**config.mk**
```make
export PLATFORM = asap7
export DESIGN_NAME = pcs25g_tx_am_dist
export DESIGN_NICKNAME = d
export VERILOG_FILES = /design/src/rtl/pcs25g_tx_am_dist.sv
export SDC_FILE = /design/constraint.sdc
export NUM_CORES = 1
export LEC_CHECK = 0
export ABC_AREA = 0
export BUFFER_PORTS_ARGS = -buffer_cell BUFx4_ASAP7_75t_R
export CAP_MARGIN = 20
export CORE_ASPECT_RATIO = 0.75
export CORE_UTILIZATION = 50
export CORNER = BC
export DETAILED_ROUTE_END_ITERATION = 8
export PLACE_DENSITY_LB_ADDON = 0.15
export SLEW_MARGIN = 30
export SYNTH_ARGS = -nofsm -noshare
export SYNTH_HDL_FRONTEND = slang
export SYNTH_SLANG_ARGS = --single-unit
```
**constraint.sdc**
```tcl
# times in ps, capacitances in fF
create_clock -name clk -period 341 [get_ports clk]
set_clock_uncertainty 20 [all_clocks]
set_input_delay 68.2 -clock clk [delete_from_list [all_inputs] [get_ports clk]]
set_output_delay 68.2 -clock clk [all_outputs]
set_load 1 [all_outputs]
```
**src/rtl/pcs25g_tx_am_dist.sv**
```systemverilog
// PCS25G transmit path: x^58+x^39+1 payload scrambler, per-lane alignment marker insertion
// and round-robin distribution over 4 PCS lanes. Define PCS25G_TX_ERRINJ_EN for inj_mode error injection.
module pcs25g_tx_am_dist #(
  parameter int unsigned AM_INTERVAL = 16383,
  parameter logic [57:0] SCR_SEED    = 58'h3FFFFFFFFFFFFFF
) (
  input  logic        clk,
  input  logic        rst,
  input  logic [65:0] in_block,
  input  logic        in_valid,
  output logic        in_ready,
  output logic [65:0] out_block,
  output logic [1:0]  out_lane,
  output logic        out_valid,
  input  logic        out_ready,
  input  logic [1:0]  inj_mode
);
  localparam int CNT_W = $clog2(AM_INTERVAL + 1);

  typedef enum logic {ST_AM, ST_DATA} state_t;

  state_t           r_state, w_state_nxt;
  logic [1:0]       r_lane_ptr;
  logic [CNT_W-1:0] r_round_cnt, w_round_inc;
  logic [7:0]       r_bip [4];
  logic [57:0]      r_scr, w_scr_nxt;
  logic [63:0]      w_scr_pay;
  logic [65:0]      r_out_block, w_am_blk, w_am_raw;
  logic [1:0]       r_out_lane, w_sync;
  logic             r_out_valid, w_adv, w_fire_am, w_fire_data, w_last_lane;

  // payload byte k sits at payload[8k+7:8k]: {M0,M1,M2,BIP3,M4,M5,M6,BIP7}
  function automatic logic [65:0] am_block(input logic [1:0] lane, input logic [7:0] bip);
    logic [47:0] m;
    case (lane)
      2'd0:    m = 48'hC16821_3E97DE;
      2'd1:    m = 48'h9D718E_628E71;
      2'd2:    m = 48'h594BE8_A6B417;
      default: m = 48'h4D957B_B26A84;
    endcase
    return {~bip, m[7:0], m[15:8], m[23:16], bip, m[31:24], m[39:32], m[47:40], 2'b01};
  endfunction

  function automatic logic [7:0] fold8(input logic [63:0] p);
    logic [7:0] x;
    x = '0;
    for (int k = 0; k < 8; k++) x = x ^ p[8*k +: 8];
    return x;
  endfunction

  assign w_adv       = ~r_out_valid | out_ready;
  assign in_ready    = w_adv & (r_state == ST_DATA);
  assign w_last_lane = (r_lane_ptr == 2'd3);
  assign w_round_inc = r_round_cnt + 1'b1;
  assign w_am_raw    = am_block(r_lane_ptr, r_bip[r_lane_ptr]);

  // Scrambler consumes payload LSB first; header bits bypass it.
  always_comb begin
    w_scr_nxt = r_scr;
    w_scr_pay = '0;
    for (int i = 0; i < 64; i++) begin
      w_scr_pay[i] = in_block[i+2] ^ w_scr_nxt[38] ^ w_scr_nxt[57];
      w_scr_nxt    = {w_scr_nxt[56:0], w_scr_pay[i]};
    end
  end

`ifdef PCS25G_TX_ERRINJ_EN
  logic r_inj_sync, r_inj_bip, w_inj_sync, w_inj_bip;

  assign w_inj_sync = r_inj_sync | inj_mode[0];
  assign w_inj_bip  = r_inj_bip | inj_mode[1];
  assign w_sync     = w_inj_sync ? 2'b11 : in_block[1:0];
  // only BIP3 bit0 (block bit 26) flips; BIP7 keeps the true value
  assign w_am_blk   = w_am_raw ^ (66'(w_inj_bip) << 26);

  always_ff @(posedge clk) begin
    if (rst) begin
      r_inj_sync <= 1'b0;
      r_inj_bip  <= 1'b0;
    end else begin
      r_inj_sync <= w_inj_sync & ~w_fire_data;
      r_inj_bip  <= w_inj_bip & ~w_fire_am;
    end
  end
`else
  logic w_unused_inj;

  assign w_unused_inj = ^inj_mode;
  assign w_sync       = in_block[1:0];
  assign w_am_blk     = w_am_raw;
`endif

  always_comb begin
    w_state_nxt = r_state;
    w_fire_am   = 1'b0;
    w_fire_data = 1'b0;
    case (r_state)
      ST_AM: begin
        if (w_adv) begin
          w_fire_am = 1'b1;
          if (w_last_lane) w_state_nxt = ST_DATA;
        end
      end
      default: begin
        if (in_valid && in_ready) begin
          w_fire_data = 1'b1;
          if (w_last_lane && (w_round_inc == CNT_W'(AM_INTERVAL))) w_state_nxt = ST_AM;
        end
      end
    endcase
  end

  always_ff @(posedge clk) begin
    if (rst) r_state <= ST_AM;
    else     r_state <= w_state_nxt;
  end

  always_ff @(posedge clk) begin
    if (rst) begin
      r_out_block <= '0;
      r_out_lane  <= '0;
      r_out_valid <= 1'b0;
      r_lane_ptr  <= '0;
      r_round_cnt <= '0;
      r_scr       <= SCR_SEED;
      for (int l = 0; l < 4; l++) r_bip[l] <= '0;
    end else if (w_fire_am) begin
      r_out_block         <= w_am_blk;
      r_out_lane          <= r_lane_ptr;
      r_out_valid         <= 1'b1;
      r_bip[r_lane_ptr]   <= '0;
      r_lane_ptr          <= r_lane_ptr + 2'd1;
      if (w_last_lane) r_round_cnt <= '0;
    end else if (w_fire_data) begin
      r_out_block         <= {w_scr_pay, w_sync};
      r_out_lane          <= r_lane_ptr;
      r_out_valid         <= 1'b1;
      r_bip[r_lane_ptr]   <= r_bip[r_lane_ptr] ^ fold8(w_scr_pay);
      r_scr               <= w_scr_nxt;
      r_lane_ptr          <= r_lane_ptr + 2'd1;
      if (w_last_lane) r_round_cnt <= w_round_inc;
    end else if (w_adv) begin
      r_out_valid <= 1'b0;
    end
  end

  assign out_block = r_out_block;
  assign out_lane  = r_out_lane;
  assign out_valid = r_out_valid;

endmodule

```
==> qor.csv, run 1 <==
stage,metric,value,unit
timing,setup_tns,0,ps
min_path,hp-class,in2reg,
clock_network,clkTransAtPathRegs,15,ps
route,via_per_inst,7.654,
placed_design,io_buffers,139,
synth,yosysUniqueCellTypes,28,
layout,area_growth,16.17,%
timing,slew_headroom,60.82,%
power,powerDensity,14800,nW/um^2
placed_design,dp.cells,1224,
timing,hold_viol_final,0,
route,drc,0,
power,clkPwrFrac,32.6,%
synth,synth-seq-cells,178,
worst_setup_path,crit_slowest_cell,DFFHQNx1,
floorplan,dieArea,355.3,um^2
synth,yosys_warnings,1,
clock_network,cts_tree,built,
grt,grt_pass1_wl,4984,um
run_status,status,finished clean,
clock_network,h-tree-depth,4,
power,ir_worst_vdd,6125,uV
grt,gr-total-overflow,0,
timing,min_period,276.2,ps
layout,postLayoutCoreUtil,59.32,%
route,drt_pass1_iterations,4,
placed_design,dpl_cell_area,156.9,um^2
layout,layout_commonest_cell,XNOR2x2,
floorplan,dieWidth,21.44,um
clock_network,postCtsHoldBufs,0,
worst_setup_path,slowest_delay,47,ps
clock_network,cts_setup_buffers,0,
worst_setup_path,critPathBufInv,0,
synth,syn_area_per_cell,0.1396,um^2
worst_setup_path,timing.rr.start,r_scr[57],
floorplan,ios,142,
power,p_seq_share,36.0,%
layout,final.fill_count,1453,
worst_setup_path,required,372,ps
clock_network,cts_max_path_buffers,2,
route,wl_per_cell,2.723,um
layout,n_antenna_cell,0,
worst_setup_path,worstSetupPathType,reg2reg,
synth,yosysTopAreaCellShare,36.64,%
floorplan,core,277.4,um^2
worst_setup_path,crit_path_frequent_cell,XNOR2x2,
synth,synthCells,1015,
min_path,hold_start,in_block[0],
timing,tightest_slew,125.4,ps
placed_design,gp_congestion,0.5965,
power,p_sw,745.0,uW
worst_setup_path,rr_worst_depth,8,
worst_setup_path,cp-end-kind,register,
synth,yosys.area.top_type,DFFHQNx1,
timing,setup_viol,0,
layout,layout_common_cells,"184 x XNOR2x2, 178 x DFFHQNx1, 140 x BUFx4",
clock_network,clk_latency,65,ps
power,sw_frac_of_total,30.59,%
grt,grt_start_max_net_pins,80,
route,drt-initial-drc-count,185,
worst_setup_path,crit_family,XOR/XNOR gates,
worst_setup_path,crit_cells,8,
synth,synth_fp_nets,1087,
floorplan,start_util,51.06,%
worst_setup_path,cp-start-kind,register,
grt,grtUsageTotal,11.60,%
clock_network,cts.repair.resized,0,
layout,layout.nets,1210,
clock_network,root_buffer,BUFx4,
timing,finalCritPeriodShare,81.00,%
timing,grt_setup_unrepaired,no,
power,comb_power_share,31.4,%
layout,drive_gt1_share,47.09,%
floorplan,die_h,16.58,um
worst_setup_path,worstSetupStartpoint,r_scr[57],
worst_setup_path,crit_fanout,4,
power,cellInternalPower,1.690,mW
power,p_leak,116.3,nW
route,wirelength,3423,um
synth,synth_area,141.7,um^2
layout,design_area,164.6,um^2
grt,grt_pass1_vias,8465,
min_path,hold_depth,2,
clock_network,numClockSinks,178,
route,ant_nets,0,
worst_setup_path,arrival,307,ps
placed_design,dp_hpwl,2614,um
route,num_vias,9621,
synth,synth_area_leaders,"DFFHQNx1 37%, XNOR2x2 21%, NAND2x1 7.0%",
timing,max_freq,3620,MHz
synth,ys_seq_area_share,36.64,%
flow_run,drv_cap,0,
timing,maxSlewViolCount,0,
clock_network,cts_made_buffers,17,
layout,instances_no_fill,1257,
floorplan,rows,53,
worst_setup_path,crit_path_cell_trace,XNOR2x1 -> XNOR2x2 -> XNOR2x2 -> XNOR2x1 -> XNOR2x2 -> XNOR2x1 -> XNOR2x2 -> OAI22x1,
==> state kept, by name, indices dropped and copies added, names as in the netlist, named ones only <==
| name | count |
|---|---|
| r_scr | 58 |
| r_bip | 32 |
| out_block | 66 |
| r_lane_ptr | 2 |
| out_lane | 2 |
| r_state | 1 |
| r_round_cnt | 14 |
| out_valid | 1 |
==> power by group through the flow <==
stage / registers (mW) / logic (mW) / clock network [mW]
2_1_floorplan: 0.894 / 0.607 / 0
3_3_place_gp: 0.904 / 0.761 / 0
3_5_place_dp: 0.904 / 0.761 / 0
4_1_cts: 0.877 / 0.764 / 0.797
5_1_grt: 0.878 / 0.787 / 0.819
6_report: 0.877 / 0.764 / 0.794
==> kinds of logic after synthesis <==
group,synth area share (%)
compound gates,19.99
simple gates,15.38
xor+xnor,22.33
flops,36.64
buf+inv,5.661
==> metal layers <==
metal / vias to the layer above / track usage [%] / wire length (um)
M2: 5355 / 31.02 / 1505
M3: 600 / 20.03 / 1477
M5: 2 / 2.590 / 88
M6: 0 / 0 / 0
M7: - / 0 / 0
M1: 3563 / - / -
M4: 101 / 3.522 / 351
==> Yosys cell counts (all sizes together) <==
master	count
INV	86
NAND2	113
XNOR2	187
OAI22	36
OR4	11
XOR2	10
AOI21	22
OR2	12
DFFHQN	178
AOI22	1
OAI21	18
OA21	58
AO221	3
OA211	31
AND2	30
AO21	60
AO32	6
OR3	22
AND4	1
BUF	58
AND3	10
NOR2	46
OA22	16
==> metrics by stage <==
| stage | setup slack, ps | hold WS [ps] | total power, mW |
|---|---|---|---|
| finish | 64.78 | 9.256 | 2.435 |
| global route | 58.33 | 5.139 | 2.485 |
| CTS | 66.70 | 7.353 | 2.438 |
| detailed placement | 36.78 | 15.08 | 1.665 |
| global placement | 38.10 | 15.10 | 1.664 |
| floorplan | 61.85 | 14.08 | 1.501 |
==> worst paths after layout <==
| path | endpoint | slack [ps] |
|---|---|---|
| max | r_bip[2][7] | 65 |
| min | out_block[0] | 9 |
| max reg2reg | r_bip[2][7] | 65 |
| min reg2reg | r_bip[1][6] | 15 |
==> final cells by class <==
cell class	count	area (um^2)	area share, %
clock buffers	20	4.680	2.844
clock inverters	12	2.712	1.648
flip-flops and latches	178	51.90	31.54
inverters	86	3.776	2.295
repair buffers	162	16.66	10.13
well taps	106	3.091	1.878
multi-input cells	693	81.74	49.67
(Power assumes the default switching activity.)
==> inputs of run 2 (changes only) <==
- clock period: 341 -> 280 ps (I/O delays scaled with it)
==> qor.csv, run 2 (synthesis gave the netlist of run 1 again) <==
stage,metric,value,unit
timing,hold_viol_final,0,
worst_setup_path,worstSetupPathType,reg2reg,
route,drt-initial-drc-count,174,
worst_setup_path,crit_family,XOR/XNOR gates,
power,sw_frac_of_total,30.58,%
timing,maxSlewViolCount,0,
worst_setup_path,critPathBufInv,0,
clock_network,cts.repair.resized,0,
power,p_leak,120.5,nW
placed_design,dp_hpwl,2779,um
power,clkPwrFrac,32.2,%
route,via_per_inst,7.572,
layout,multi_input_area,81.74,um^2
placed_design,io_buffers,139,
floorplan,die_h,16.58,um
floorplan,start_util,51.06,%
clock_network,cts_max_path_buffers,2,
floorplan,dieArea,355.3,um^2
timing,min_period,266.6,ps
min_path,hold_depth,3,
layout,final.fill_count,1469,
layout,layout.nets,1258,
placed_design,gp_congestion,0.6085,
clock_network,cts_made_buffers,17,
layout,register_area,51.90,um^2
route,drc,0,
worst_setup_path,rr_worst_depth,8,
worst_setup_path,crit_path_cell_trace,XNOR2x2 -> XNOR2x2 -> XNOR2x2 -> XNOR2x1 -> XNOR2x2 -> XNOR2x1 -> XNOR2x2 -> OAI22x1,
grt,grtUsageTotal,12.04,%
route,drt_pass1_iterations,4,
run_status,status,finished clean,
placed_design,dp_worst_setup_slack,-5.869,ps
grt,grt_pass1_wl,5165,um
grt,grt_start_max_net_pins,48,
layout,largest_reg_flops,66,
floorplan,rows,53,
timing,max_freq,3751,MHz
power,comb_power_share,32.5,%
clock_network,clk_latency,66,ps
layout,area_growth,18.97,%
placed_design,dp.cells,1271,
clock_network,postCtsHoldBufs,2,
layout,instances_no_fill,1305,
worst_setup_path,required,311,ps
layout,n_antenna_cell,0,
worst_setup_path,crit_cells,8,
layout,layout_commonest_cell,XNOR2x2,
power,p_seq_share,35.3,%
flow_run,drv_cap,0,
layout,postLayoutCoreUtil,60.75,%
power,ir_worst_vdd,5617,uV
power,p_sw,922.8,uW
power,cellInternalPower,2.095,mW
floorplan,ios,142,
route,wl_per_cell,2.715,um
clock_network,root_buffer,BUFx4,
layout,design_area,168.5,um^2
timing,setup_viol,0,
min_path,hp-class,in2reg,
worst_setup_path,cp-start-kind,register,
grt,grt_pass1_vias,8672,
route,wirelength,3543,um
timing,finalCritPeriodShare,95.21,%
placed_design,dpl_cell_area,161.4,um^2
layout,drive_gt1_share,49.21,%
timing,grt_setup_unrepaired,no,
timing,setup_slack,13.41,ps
worst_setup_path,arrival,298,ps
route,num_vias,9882,
route,ant_nets,0,
layout,layout_common_cells,"184 x XNOR2x2, 178 x DFFHQNx1, 140 x BUFx4",
floorplan,core,277.4,um^2
clock_network,numClockSinks,178,
clock_network,cts_tree,built,
clock_network,cts_setup_buffers,0,
timing,tightest_slew,173.0,ps
clock_network,clkTransAtPathRegs,15,ps
grt,gr-total-overflow,0,
worst_setup_path,crit_path_frequent_cell,XNOR2x2,
worst_setup_path,crit_slowest_cell,DFFHQNx1,
clock_network,h-tree-depth,4,
floorplan,dieWidth,21.44,um
power,powerDensity,17910,nW/um^2
worst_setup_path,crit_fanout,4,
worst_setup_path,cp-end-kind,register,
worst_setup_path,slowest_delay,47,ps
timing,slew_headroom,45.93,%
==> run 2: cell types whose count changed in the layout (fill, tap and decap cells not counted), sizes merged <==
cell | previous run | this run
CKINVDC | 6 | 4
BUF | 182 | 230
INV | 92 | 94
==> run 2: final timing paths <==
path                     from       endpoint  slack [ps]
setup / recovery    r_scr[15]    r_bip[0][7]          13
hold / removal            rst  out_block[50]           3
setup reg to reg    r_scr[15]    r_bip[0][7]          13
hold reg to reg   r_bip[1][6]    r_bip[1][6]          15
==> run 2: layout make-up <==
type	count	area share, %
multi-input combinational	693	48.50
sequential	178	30.80
timing repair buffer	210	12.47
clock buffer	20	2.777
inverter	86	2.241
tap	106	1.834
clock inverter	12	1.384
==> run 2: power groups by stage <==
stage	logic, mW	registers [mW]	clock network [mW]
final	0.979	1.07	0.972
after global routing	1.01	1.07	1.00
after CTS	0.978	1.07	0.974
after detailed placement	0.974	1.10	0
after global placement	0.973	1.10	0
after floorplan	0.740	1.09	0
==> run 2: through the flow <==
stage / TNS (ps) / hold WS, ps / total power [mW]
after floorplan: 0 / 14.08 / 1.828
after global placement: -17.14 / 15.02 / 2.072
after detailed placement: -17.62 / 15.07 / 2.073
after CTS: 0 / 0.07436 / 3.020
after global routing: 0 / 0.5623 / 3.078
final: 0 / 2.926 / 3.018
==> run 2: tightest hold or removal path, stage by stage <==
cell    delay [ps]
BUFx2           10
BUFx4           21
NOR2x1          10
==> run 2: metal layers <==
| layer | global-route usage [%] | vias to the layer above | share of wire (%) | routed length, um |
|---|---|---|---|---|
| M6 | 0 | 0 | 0 | 0 |
| M1 | - | 3659 | - | - |
| M5 | 2.409 | 0 | 2.5 | 90 |
| M7 | 0 | - | 0 | 0 |
| M2 | 32.24 | 5460 | 44 | 1552 |
| M3 | 20.60 | 660 | 42 | 1498 |
| M4 | 4.071 | 103 | 11 | 402 |
